--- src/rtl/vm_coin_pkg.sv ---
// rtl/vm_coin_pkg.sv - shared types and defaults for the coin acceptor front-end
package vm_coin_pkg;

    typedef enum logic [2:0] {
        IDLE         = 3'd0,
        DEBOUNCE     = 3'd1,
        EMIT         = 3'd2,
        REJECT       = 3'd3,
        WAIT_RELEASE = 3'd4
    } state_t;

    typedef enum logic {
        COIN_5  = 1'b0,
        COIN_10 = 1'b1
    } coin_t;

    localparam int DEF_DEBOUNCE_CYCLES = 16;
    localparam int DEF_JAM_CYCLES      = 1024;
    localparam int DEF_CNT_W           = 8;

endpackage

--- src/rtl/coin_sync.sv ---
// rtl/coin_sync.sv - two-flop synchroniser for one asynchronous sensor line
module coin_sync (
    input  logic clk,
    input  logic rst_n,
    input  logic i_d,
    output logic o_q
);

    logic r_meta;
    logic r_q;

    // Two back-to-back flops; only r_q is safe to use in the clock domain.
    always_ff @(posedge clk or negedge rst_n) begin
        if (!rst_n) begin
            r_meta <= 1'b0;
            r_q    <= 1'b0;
        end else begin
            r_meta <= i_d;
            r_q    <= r_meta;
        end
    end

    assign o_q = r_q;

endmodule

--- src/rtl/coin_acceptor.sv ---
// rtl/coin_acceptor.sv - debounces coin sensors, classifies coins, flags jams, keeps audit counts
module coin_acceptor
    import vm_coin_pkg::*;
#(
    parameter int DEBOUNCE_CYCLES = DEF_DEBOUNCE_CYCLES,
    parameter int JAM_CYCLES      = DEF_JAM_CYCLES,
    parameter int CNT_W           = DEF_CNT_W
) (
    input  logic             clk,
    input  logic             rst_n,
    input  logic             coin5_raw,
    input  logic             coin10_raw,
    input  logic             enable,
    input  logic             clr_counts,
    output logic             five_coin,
    output logic             ten_coin,
    output logic             coin_reject,
    output logic             jam,
    output logic [CNT_W-1:0] count5,
    output logic [CNT_W-1:0] count10
);

    localparam int CW = $clog2(JAM_CYCLES + 1);
    localparam logic [CW-1:0] DEB_LAST = CW'(DEBOUNCE_CYCLES - 1);
    localparam logic [CW-1:0] JAM_LAST = CW'(JAM_CYCLES - 1);
    localparam logic [CW-1:0] JAM_MAX  = CW'(JAM_CYCLES);

    logic w_s5;
    logic w_s10;
    logic w_line;
    logic w_other;
    logic w_any;
    logic w_deb_done;
    logic w_emit5;
    logic w_emit10;

    state_t         r_state;
    coin_t          r_type;
    logic [CW-1:0]  r_cnt;
    logic [CW-1:0]  r_rcnt;
    logic [CW-1:0]  r_hcnt;
    logic           r_five;
    logic           r_ten;
    logic           r_rej;
    logic           r_jam;
    logic [CNT_W-1:0] r_count5;
    logic [CNT_W-1:0] r_count10;

    coin_sync u_sync5 (
        .clk   (clk),
        .rst_n (rst_n),
        .i_d   (coin5_raw),
        .o_q   (w_s5)
    );

    coin_sync u_sync10 (
        .clk   (clk),
        .rst_n (rst_n),
        .i_d   (coin10_raw),
        .o_q   (w_s10)
    );

    // The latched coin type selects which synced line is "ours" and which is the intruder.
    assign w_line     = (r_type == COIN_10) ? w_s10 : w_s5;
    assign w_other    = (r_type == COIN_10) ? w_s5  : w_s10;
    assign w_any      = w_s5 | w_s10;
    assign w_deb_done = (r_state == DEBOUNCE) && w_line && !w_other && (r_cnt == DEB_LAST);
    assign w_emit5    = w_deb_done && (r_type == COIN_5);
    assign w_emit10   = w_deb_done && (r_type == COIN_10);

    // Main FSM: pulses are set on the transition into EMIT/REJECT so they are registered.
    always_ff @(posedge clk or negedge rst_n) begin
        if (!rst_n) begin
            r_state <= IDLE;
            r_type  <= COIN_5;
            r_cnt   <= '0;
            r_rcnt  <= '0;
            r_hcnt  <= '0;
            r_five  <= 1'b0;
            r_ten   <= 1'b0;
            r_rej   <= 1'b0;
            r_jam   <= 1'b0;
        end else begin
            r_five <= 1'b0;
            r_ten  <= 1'b0;
            r_rej  <= 1'b0;
            case (r_state)
                IDLE: begin
                    if (w_s5 && w_s10) begin
                        r_state <= REJECT;
                        r_rej   <= 1'b1;
                    end else if (w_any) begin
                        if (enable) begin
                            r_state <= DEBOUNCE;
                            r_type  <= w_s10 ? COIN_10 : COIN_5;
                            r_cnt   <= '0;
                        end else begin
                            r_state <= REJECT;
                            r_rej   <= 1'b1;
                        end
                    end
                end
                DEBOUNCE: begin
                    if (w_other) begin
                        r_state <= REJECT;
                        r_rej   <= 1'b1;
                    end else if (!w_line) begin
                        r_state <= IDLE;
                    end else if (w_deb_done) begin
                        r_state <= EMIT;
                        r_five  <= w_emit5;
                        r_ten   <= w_emit10;
                    end else begin
                        r_cnt <= r_cnt + 1'b1;
                    end
                end
                EMIT, REJECT: begin
                    r_state <= WAIT_RELEASE;
                    r_rcnt  <= '0;
                end
                WAIT_RELEASE: begin
                    if (w_any) begin
                        r_rcnt <= '0;
                        if (r_hcnt != JAM_MAX) begin
                            r_hcnt <= r_hcnt + 1'b1;
                        end
                        if (r_hcnt == JAM_LAST) begin
                            r_jam <= 1'b1;
                        end
                    end else if (r_rcnt == DEB_LAST) begin
                        r_state <= IDLE;
                        r_jam   <= 1'b0;
                        r_hcnt  <= '0;
                    end else begin
                        r_rcnt <= r_rcnt + 1'b1;
                    end
                end
                default: begin
                    r_state <= IDLE;
                end
            endcase
        end
    end

    // Saturating audit counters; a clear on the same cycle as an accept wins.
    always_ff @(posedge clk or negedge rst_n) begin
        if (!rst_n) begin
            r_count5  <= '0;
            r_count10 <= '0;
        end else if (clr_counts) begin
            r_count5  <= '0;
            r_count10 <= '0;
        end else begin
            if (w_emit5 && (r_count5 != {CNT_W{1'b1}})) begin
                r_count5 <= r_count5 + 1'b1;
            end
            if (w_emit10 && (r_count10 != {CNT_W{1'b1}})) begin
                r_count10 <= r_count10 + 1'b1;
            end
        end
    end

    assign five_coin   = r_five;
    assign ten_coin    = r_ten;
    assign coin_reject = r_rej;
    assign jam         = r_jam;
    assign count5      = r_count5;
    assign count10     = r_count10;

endmodule
--- config.mk ---
export PLATFORM = asap7
export DESIGN_NAME = coin_acceptor
export DESIGN_NICKNAME = d
export VERILOG_FILES = /design/src/rtl/vm_coin_pkg.sv /design/src/rtl/coin_sync.sv /design/src/rtl/coin_acceptor.sv
export SDC_FILE = /design/constraint.sdc
export NUM_CORES = 1
export LEC_CHECK = 0
export ABC_AREA = 1
export ABC_CLOCK_PERIOD_IN_PS = 300
export BUFFER_PORTS_ARGS = -buffer_cell BUFx2_ASAP7_75t_R
export CAP_MARGIN = 0
export CELL_PAD_IN_SITES_DETAIL_PLACEMENT = 1
export CELL_PAD_IN_SITES_GLOBAL_PLACEMENT = 2
export CORE_MARGIN = 1
export CORE_UTILIZATION = 38
export CORNER = TC
export DETAILED_ROUTE_END_ITERATION = 12
export PLACE_DENSITY = 0.82
export REMOVE_ABC_BUFFERS = 1
export SLEW_MARGIN = 10
export SYNTH_ARGS = -nofsm -noshare
export SYNTH_HDL_FRONTEND = slang
export SYNTH_SLANG_ARGS = --single-unit
--- constraint.sdc ---
# times in ps, capacitances in fF
create_clock -name clk -period 300 [get_ports clk]
set_clock_uncertainty 20 [all_clocks]
set_input_delay 30 -clock clk [delete_from_list [all_inputs] [get_ports clk]]
set_output_delay 30 -clock clk [all_outputs]
set_load 2 [all_outputs]
==> flow_summary.json, run 1 <==
{
  "status": "complete, no violations",
  "min_path_type": "in -> reg",
  "cp_slowest_cell": "DFFASRHQNx1",
  "ys_ff_latch": 61,
  "path_delay_family": "flip-flops",
  "die_area_um2": 212,
  "nets": 610,
  "drive_above_1_share": 0.287,
  "grt_pass1_wl_mm": 1.95,
  "dpl.hpwl_um": 888,
  "cp.arrival_ps": 316,
  "path_max_fanout": 5,
  "die_x_um": 14.6,
  "drtIter0Drc": 52,
  "postSynthAreaPerCell_um2": 0.135,
  "finalMaxSlewViolations": 0,
  "max_slew_margin": 0.710,
  "die_h_um": 14.6,
  "syn_area_um2": 60.0,
  "instances_no_fill": 699,
  "hp-start": "clr_counts",
  "setup_viol": 0,
  "critPathMostFrequentCell": "NAND2x1",
  "netlist_instances": 444,
  "p_leak_uw": 0.0603,
  "antenna_cells": 0,
  "power_density_nw_per_um2": 9460,
  "postRouteWirelength_mm": 1.17,
  "worst_r2r_startpoint": "u_sync10.o_q$_DFF_PN0_",
  "cts_tree": "built",
  "num_rows": 46,
  "worst_setup_path_start_kind": "flop",
  "crit_type": "reg -> reg",
  "grt-ovfl-total": 0,
  "synth_seq_area_share": 0.386,
  "utilization": 0.479,
  "ys_warn_count": 1,
  "firstDrtPassIters": 2,
  "cts_sinks": 61,
  "peakVddDrop_v": 0.00264,
  "period_share": 0.974,
  "syn_to_final_growth_pct": 24.3,
  "port_buffers": 25,
  "htreeDepth": 3,
  "async_flop_share": 1.00,
  "max_cap_violations": 0,
  "min_period_ps": 292,
  "core_um2": 156,
  "dp.cells": 657,
  "clock_path_buffers": 2,
  "cpPeakStageDelay_ps": 81,
  "grt.total_usage": 0.0713,
  "vias": 4188,
  "initial_utilization": 0.385,
  "yosys_most_used_dff": "DFFASRHQNx1",
  "max_freq_mhz": 3420,
  "cts_root_buffer": "BUFx4",
  "cp-startpoint": "u_sync10.o_q$_DFF_PN0_",
  "critPathRequiredTime_ps": 324,
  "hold_viol": 0,
  "synth_cell_types": 32,
  "avgViaCountPerCell": 5.99,
  "place_congestion": 0.545,
  "wl_per_cell_um": 1.67,
  "cts_made_buffers": 9,
  "critPathBufInv": 2,
  "worstMarginPinSlew_ps": 92.7,
  "rsz0062_at_grt": "yes",
  "grt_pass1_vias": 4300,
  "clk_pin_slew_ps": 20,
  "ant_nets": 0,
  "critPathCaptureType": "flop",
  "grt_start_max_net_pins": 43,
  "clkLatencyLatePin_ps": 62,
  "path_cells": "BUFx6f, NOR3x2, OAI21x1, NOR3x1, AOI21x1, BUFx3, NAND2x1, NAND2x1",
  "drc": 0,
  "ios": 26
}
what timing repair did:
item / CTS / global route
hold endpoints to repair: 30 / 0
pin swaps: 3 / 9
endpoints found under the setup margin: 8 / 12
gates resized for setup: 0 / 6
hold buffers: 15 / 0
gates cloned: 0 / 0
setup buffers: 7 / 6
final timing paths:
check	end	slack [ps]	cells after the start
max	count10[2]$_DFFE_PN0P_	8	8
min	count5[3]$_DFFE_PN0P_	7	4
max reg2reg	count10[2]$_DFFE_PN0P_	8	8
min reg2reg	u_sync5.o_q$_DFF_PN0_	29	1
max in group asynchronous	count5[2]$_DFFE_PN0P_	210	5
min in group asynchronous	r_rcnt[4]$_DFFE_PN0P_	11	5
cell families after synthesis:
logic type | after synthesis | synth area share
AOI/OAI and AO/OA | 99 | 0.183
xor gates and xnor gates | 15 | 0.0401
buffers and inverters | 80 | 0.0742
DFF | 61 | 0.386
other | 1 | 0.000730
and+or+nand+nor | 188 | 0.317
sequential cells by signal, indices dropped and copies added (netlist names), 3 cells and up:
| name | cells |
|---|---|
| r_cnt | 11 |
| r_hcnt | 11 |
| r_rcnt | 11 |
| count10 | 8 |
| count5 | 8 |
| r_state | 3 |
worst reg2reg max path, stage delays in order (launching register included):
cell	delay [ps]
DFFASRHQNx1	81
BUFx6f	31
NOR3x2	16
OAI21x1	30
NOR3x1	28
AOI21x1	19
BUFx3	27
NAND2x1	12
NAND2x1	12
stage by stage:
| step | hold WS, ps | area [µm²] | setup WS (ps) | total power [µW] | setup TNS (ps) |
|---|---|---|---|---|---|
| floorplan | -11.2 | 61.4 | -32.6 | 413 | -788 |
| finish | 7.28 | 74.5 | 7.91 | 705 | 0 |
| global placement | 15.6 | 70.1 | -2.35 | 495 | -9.64 |
| CTS | 3.84 | 73.7 | 2.27 | 702 | 0 |
| detailed placement | 15.7 | 70.1 | -10.3 | 498 | -60.0 |
| global route | 4.23 | 74.5 | -4.64 | 735 | -12.3 |
where the power goes:
group / switching, µW / internal [µW]
combinational: 170 / 125
sequential: 26.6 / 191
clock: 84.7 / 107
area by class of cell:
type	instances	area (µm²)
Timing Repair Buffer	98	8.43
Multi-Input combinational cell	302	32.6
Clock buffer	14	1.75
Tie cell	61	2.67
Inverter	71	3.28
Fill cell	1074	81.1
Sequential cell	61	23.1
Tap cell	92	2.68
Yosys cell counts, types with 2 or more instances:
master,instances,area share
BUFx6f,4,0.0097
AND2x2,10,0.015
AO22x2,2,0.0049
OA21x2,8,0.014
NOR3x1,6,0.016
OAI22x1,5,0.012
AND3x1,17,0.025
AND4x1,3,0.0051
INVx2,6,0.0058
INVx1,64,0.047
OR3x1,10,0.015
AND2x4,2,0.0049
AO21x1,24,0.035
NOR2x2,3,0.0073
NAND3x1,16,0.043
NAND2x1,75,0.11
NOR2x1,35,0.051
NAND2x2,10,0.024
AOI21x1,21,0.041
XOR2x2,14,0.037
DFFASRHQNx1,61,0.39
BUFx2,2,0.0024
OAI21x1,37,0.072
cell usage in the layout, fill, tap and decap left out, drive strengths merged, types with 3 or more instances in the layout:
cell type / n
NOR3: 6
AND4: 3
AOI21: 21
AO22: 3
OA21: 8
DFFASRHQN: 61
AO21: 24
NAND3: 16
TIEHI: 61
AND3: 17
NAND2: 85
XOR2: 14
OR3: 10
INV: 71
NOR2: 38
OAI22: 5
AND2: 12
BUF: 112
OAI21: 37
per-layer routing:
metal / wire, µm / up-vias / track usage / part of all wire
M7: 0 / - / 0 / 0
M6: 0 / 0 / 0 / 0
M5: 24 / 0 / 0.0219 / 0.021
M4: 50 / 23 / 0.0167 / 0.043
M3: 626 / 97 / 0.156 / 0.54
M2: 464 / 2392 / 0.150 / 0.40
M1: - / 1676 / - / -
Power figures use the tool's default switching activity.
==> inputs of run 2 (changes only) <==
- CORE_ASPECT_RATIO: unset -> 0.75
- GPL_ROUTABILITY_DRIVEN: unset -> 0
==> run 2 against run 1 <==
  * Critical endpoint is now r_cnt[3]$_DFFE_PN0P_
  * Core utilization grew 0.54 points
  * Wire length up 1.0%
  * Cell count down 1.9%
  * Non-clock buffer count unchanged
  * Design area decreased by 0.96%
  * Clock power shrank 3%
==> flow_summary.json, run 2 (synthesized netlist as in run 1, its figures left out) <==
{
  "status": "complete, no violations",
  "cts_made_buffers": 9,
  "critPathMostFrequentCell": "NAND2x2",
  "ant_nets": 0,
  "min_path_type": "in -> async",
  "cp.arrival_ps": 319,
  "core_um2": 152,
  "worst_r2r_startpoint": "u_sync10.o_q$_DFF_PN0_",
  "final_cell_mix": "75 x NAND2x1, 63 x INVx1, 61 x DFFASRHQNx1, 61 x TIEHIx1, 52 x BUFx3",
  "setup_viol": 0,
  "rrSetupSlack_ps": 7,
  "drc": 0,
  "fin_area_um2": 73.8,
  "holdWs_ps": 1.88,
  "worst_setup_path_start_kind": "flop",
  "max_freq_mhz": 3410,
  "critPathRequiredTime_ps": 326,
  "grt_pass1_wl_mm": 1.96,
  "r2r-end": "r_cnt[3]$_DFFE_PN0P_",
  "grt-ovfl-total": 0,
  "clk_pin_slew_ps": 20,
  "hold_viol": 0,
  "grt_pass1_vias": 4169,
  "dpl.hpwl_um": 909,
  "avgViaCountPerCell": 6.15,
  "path_max_fanout": 8,
  "critPathCaptureType": "flop",
  "dpl_cell_area_um2": 70.3,
  "reg2regPathDepth": 10,
  "final_common_cell": "NAND2x1",
  "clkLatencyLatePin_ps": 62,
  "p_leak_uw": 0.0602,
  "clock_path_buffers": 2,
  "antenna_cells": 0,
  "die_x_um": 16.5,
  "vias": 4218,
  "peakVddDrop_v": 0.00238,
  "utilization": 0.484,
  "rsz0062_at_grt": "yes",
  "min_period_ps": 293,
  "period_share": 0.976,
  "cpPeakStageDelay_ps": 60,
  "wl_per_cell_um": 1.72,
  "initial_utilization": 0.393,
  "nets": 610,
  "postRouteWirelength_mm": 1.18,
  "drive_above_1_share": 0.281,
  "grt_start_max_net_pins": 40,
  "num_rows": 39,
  "grt.total_usage": 0.0726,
  "cp_slowest_cell": "DFFASRHQNx1",
  "worstMarginPinSlew_ps": 104,
  "htreeDepth": 3,
  "crit_type": "reg -> reg",
  "firstDrtPassIters": 3,
  "ios": 26,
  "cts_tree": "built",
  "power_density_nw_per_um2": 9420,
  "drtIter0Drc": 45,
  "finalMaxSlewViolations": 0,
  "die_area_um2": 213,
  "p_total_uw": 695,
  "cts_root_buffer": "BUFx4",
  "reg_top3": "r_cnt (11), r_hcnt (11), r_rcnt (11)",
  "port_buffers": 25,
  "max_cap_violations": 0,
  "path_cells": "BUFx6f, NAND2x2, NOR2x1, INVx1, AOI21x1, NAND2x2, NAND2x2, INVx5, OAI21x1, AND2x4",
  "max_slew_margin": 0.675,
  "cts_sinks": 61,
  "die_h_um": 12.9,
  "syn_to_final_growth_pct": 23.1
}
-- run 2: changes by cell type in the layout (fill, tap and decap cells not counted) --
cell / previous run / this run
NOR2x1: 33 / 35
BUFx4f: 1 / 0
NOR3x2: 1 / 0
BUFx3: 50 / 52
INVx1: 62 / 63
BUFx2: 41 / 42
BUFx8: 2 / 1
NOR3x1: 5 / 6
NOR2x2: 5 / 3
INVx2: 8 / 7
-- run 2: power by group --
part | switching (µW) | internal [µW] | total, µW
registers | 27.8 | 191 | 219
clock network | 83.7 | 102 | 186
logic | 167 | 123 | 290
total | 278 | 417 | 695
-- run 2: how the worst max path moves through the flow --
stage	from	endpoint	slack, ps	cells past startpoint
after floorplan	u_sync10.o_q$_DFF_PN0_	r_hcnt[1]$_DFFE_PN0P_	-33	7
after CTS	r_cnt[3]$_DFFE_PN0P_	count10[4]$_DFFE_PN0P_	2	8
after global placement	r_type$_DFFE_PN0P_	count10[6]$_DFFE_PN0P_	1	7
final	u_sync10.o_q$_DFF_PN0_	r_cnt[3]$_DFFE_PN0P_	7	10
after detailed placement	u_sync5.o_q$_DFF_PN0_	count10[4]$_DFFE_PN0P_	-10	7
after global routing	u_sync10.o_q$_DFF_PN0_	r_cnt[3]$_DFFE_PN0P_	-3	10
-- run 2: metal layers --
metal	wire (µm)	GRT usage
M2	505	0.171
M3	590	0.143
M4	55	0.0224
M5	26	0.0193
M6	0	0
M7	0	0
-- run 2: stage by stage --
| step | worst slack, ps | TNS (ps) | cells |
|---|---|---|---|
| after floorplan | -32.6 | -788 | 495 |
| after global placement | 1.40 | 0 | 650 |
| after detailed placement | -9.78 | -46.1 | 650 |
| after CTS | 1.97 | 0 | 680 |
| after global routing | -3.12 | -3.12 | 686 |
| final | 7.10 | 0 | 686 |
-- run 2: critical path: cells and delay by family, from the launching register on --
kind / cells / cell delay, ps
simple gates: 5 / 94
flops: 1 / 60
compound gates: 2 / 41
buf+inv: 3 / 57
-- run 2: area by class of cell --
type | count | area [µm²]
Clock buffer | 15 | 1.72
Timing Repair Buffer | 98 | 8.41
Sequential cell | 61 | 23.1
Inverter | 71 | 3.27
Tap cell | 78 | 2.27
Fill cell | 1062 | 78.6
Tie cell | 61 | 2.67
Multi-Input combinational cell | 302 | 32.3
-- run 2: what timing repair did --
item	in CTS	in global routing
hold buffers	14	0
pin swaps	1	4
resized for setup	0	2
setup endpoints to repair	7	13
hold endpoints to repair	33	0
setup buffers	1	6
==> inputs of run 3 (changes only) <==
- ABC_AREA: 1 -> unset
- PLACE_DENSITY: 0.82 -> 0.81
- RECOVER_POWER: unset -> 25
==> run 3 against run 2 <==
  * The flow now finishes with violations (negative setup slack)
  * Synthesized area fell by 19%
  * Non-clock buffer count is 18 higher
  * Design area is 13% lower
==> flow_summary.json, run 3 <==
{
  "cp.arrival_ps": 331,
  "critPathCaptureType": "flop",
  "combPwrFrac": 0.394,
  "yosys.area_share.adder": 0.00270,
  "wl_per_cell_um": 1.68,
  "peakVddDrop_v": 0.00308,
  "use_m2": 0.167,
  "cts_sinks": 61,
  "hold_end": "coin_reject$_DFF_PN0_",
  "hold_viol": 0,
  "postSynthAreaPerCell_um2": 0.145,
  "reg2regPathDepth": 7,
  "path_cells": "AND4x1, AND4x2, OAI21x1, BUFx3, OR2x2, XOR2x2, AND2x2",
  "cpPeakStageDelay_ps": 63,
  "final_common_cell": "BUFx3",
  "num_rows": 36,
  "min_period_ps": 307,
  "grt_pass1_vias": 3505,
  "cts_made_buffers": 9,
  "grt-ovfl-total": 0,
  "worst_setup_path_start_kind": "flop",
  "antenna_cells": 0,
  "grt_busiest_layer": "M2",
  "path_max_fanout": 6,
  "max_slew_margin": 0.451,
  "clkPwrFrac": 0.292,
  "n_fill_cell": 892,
  "whs_path_depth": 5,
  "synth-xor-area-share": 0.0461,
  "synth_seq_area_share": 0.475,
  "power_density_nw_per_um2": 9920,
  "worst-path-stages": 7,
  "worst_r2r_startpoint": "r_rcnt[5]$_DFFE_PN0P_",
  "clkLatencyLatePin_ps": 62,
  "die_h_um": 11.8,
  "rrSetupSlack_ps": -7,
  "path_delay_family": "simple AND/OR/NAND/NOR gates",
  "yosys-top-cells-area": "DFFASRHQNx1 47%, INVx1 4.5%, OR4x1 4.4%",
  "r2r-end": "r_hcnt[4]$_DFFE_PN0P_",
  "period_share": 1.02,
  "final_cell_mix": "69 x BUFx3, 61 x DFFASRHQNx1, 61 x TIEHIx1, 49 x INVx1, 44 x BUFx2",
  "syn_to_final_growth_pct": 31.2,
  "seqPwrFrac": 0.314,
  "syn_area_um2": 48.7,
  "port_buffers": 25,
  "worst_slack_ps": -6.94,
  "hp-start": "enable",
  "internal_power_uw": 409,
  "worstMarginPinSlew_ps": 176,
  "reg_top3": "r_cnt (11), r_hcnt (11), r_rcnt (11)",
  "synth_area_leader_cell": "DFFASRHQNx1",
  "async_flop_share": 1.00,
  "p_switching_uw": 225,
  "grt_start_max_net_pins": 37,
  "synth_cell_types": 38,
  "postRouteWirelength_um": 980,
  "drc": 0,
  "cp_slowest_cell": "DFFASRHQNx1",
  "dpl.hpwl_um": 710,
  "cts_root_buffer": "BUFx4",
  "clk_pin_slew_ps": 20,
  "avgViaCountPerCell": 6.24,
  "crit_type": "reg -> reg",
  "swShare": 0.354,
  "core_um2": 126,
  "synth_comb_area_leader": "simple AND/OR/NAND/NOR gates",
  "cts_tree": "built",
  "clock_path_buffers": 2,
  "instances_no_fill": 585,
  "synth_common_cells": "61 x DFFASRHQNx1, 50 x INVx1, 22 x AND3x1",
  "max_freq_mhz": 3260,
  "die_area_um2": 178,
  "initial_utilization": 0.385,
  "drtIter0Drc": 85,
  "netlist_instances": 335,
  "rsz0062_at_grt": "yes",
  "ios": 26,
  "status": "complete, but fails checks",
  "ys_warn_count": 1,
  "dp.cells": 542,
  "critPathBufInv": 1,
  "grt.total_usage": 0.0714,
  "ys_ff_latch": 61,
  "utilization": 0.505,
  "vias": 3651,
  "synth-simple-area-share": 0.264,
  "firstDrtPassIters": 3,
  "critPathRequiredTime_ps": 324,
  "setup_viol": 6,
  "yosys_most_used_dff": "DFFASRHQNx1",
  "ant_nets": 0,
  "grtUsagem3": 0.140,
  "nets": 516,
  "htreeDepth": 3,
  "violations": "negative setup slack",
  "max_cap_violations": 0,
  "holdWs_ps": 15.1,
  "p_leak_uw": 0.0544,
  "die_x_um": 15.1,
  "finalMaxSlewViolations": 0,
  "yosysTopAreaCellShare": 0.475,
  "grt_pass1_wl_mm": 1.64,
  "yosysMostFrequentCell": "DFFASRHQNx1",
  "min_path_type": "in -> reg",
  "synth_compound_area_frac": 0.134,
  "drive_above_1_share": 0.380,
  "grt_use_m4": 0.0210
}
==> run 3: power groups by stage <==
stage	Clock (µW)	Sequential [µW]	Combinational, µW
2_1_floorplan	0	217	134
3_3_place_gp	0	204	227
3_5_place_dp	0	205	230
4_1_cts	189	199	249
5_1_grt	196	200	263
6_report	185	199	250
==> run 3: repair_timing <==
action | CTS | global route
setup endpoints to repair | 18 | 27
hold endpoints to repair | 35 | 0
resized for setup | 3 | 6
hold buffers | 16 | 0
setup buffers | 8 | 4
cloned | 1 | 0
pin swaps | 19 | 16
==> run 3: logic make-up after synthesis <==
group,count (synthesis)
xor gates and xnor gates,14
other,1
DFF,61
adders and majority gates,1
buffers and inverters,65
and+or+nand+nor,134
AOI/OAI and AO/OA,59
==> run 3: how the worst max path moves through the flow <==
stage	start	end	slack [ps]
6_report	r_rcnt[5]$_DFFE_PN0P_	r_hcnt[4]$_DFFE_PN0P_	-7
5_1_grt	r_rcnt[5]$_DFFE_PN0P_	r_hcnt[8]$_DFFE_PN0P_	-14
4_1_cts	r_rcnt[5]$_DFFE_PN0P_	r_hcnt[8]$_DFFE_PN0P_	-7
3_5_place_dp	r_rcnt[4]$_DFFE_PN0P_	r_hcnt[8]$_DFFE_PN0P_	-22
3_3_place_gp	r_rcnt[4]$_DFFE_PN0P_	r_hcnt[8]$_DFFE_PN0P_	-18
2_1_floorplan	r_cnt[4]$_DFFE_PN0P_	count10[7]$_DFFE_PN0P_	-37
==> run 3: through the flow <==
step	total power, µW	worst slack, ps	setup TNS (ps)	instance area [µm²]
finish	634	-6.94	-22.5	63.9
global route	659	-13.9	-97.9	63.9
CTS	636	-7.32	-18.8	63.2
detailed placement	435	-21.5	-90.4	59.5
global placement	431	-17.5	-49.4	59.5
floorplan	351	-37.0	-595	49.9
==> run 3: worst reg2reg max path: stages, from the launching register on <==
cell and delay (ps):
DFFASRHQNx1 63, AND4x1 33, AND4x2 43, OAI21x1 24, BUFx3 28, OR2x2 27
XOR2x2 33, AND2x2 19
==> run 3: cell type report <==
type / count / area (µm²) / area share
inverter: 52 / 2.33 / 0.0365
sequential: 61 / 23.1 / 0.362
multi-input combinational: 209 / 22.2 / 0.347
timing repair buffer: 116 / 9.80 / 0.153
tap: 72 / 2.10 / 0.0329
clock buffer: 14 / 1.68 / 0.0263
tie: 61 / 2.67 / 0.0418
==> run 3: per-layer routing <==
layer	share of wire	vias up	routed length, µm
M5	0.024	0	24
M7	0	-	0
M4	0.059	28	58
M1	-	1427	-
M2	0.43	2050	421
M6	0	0	0
M3	0.48	146	475
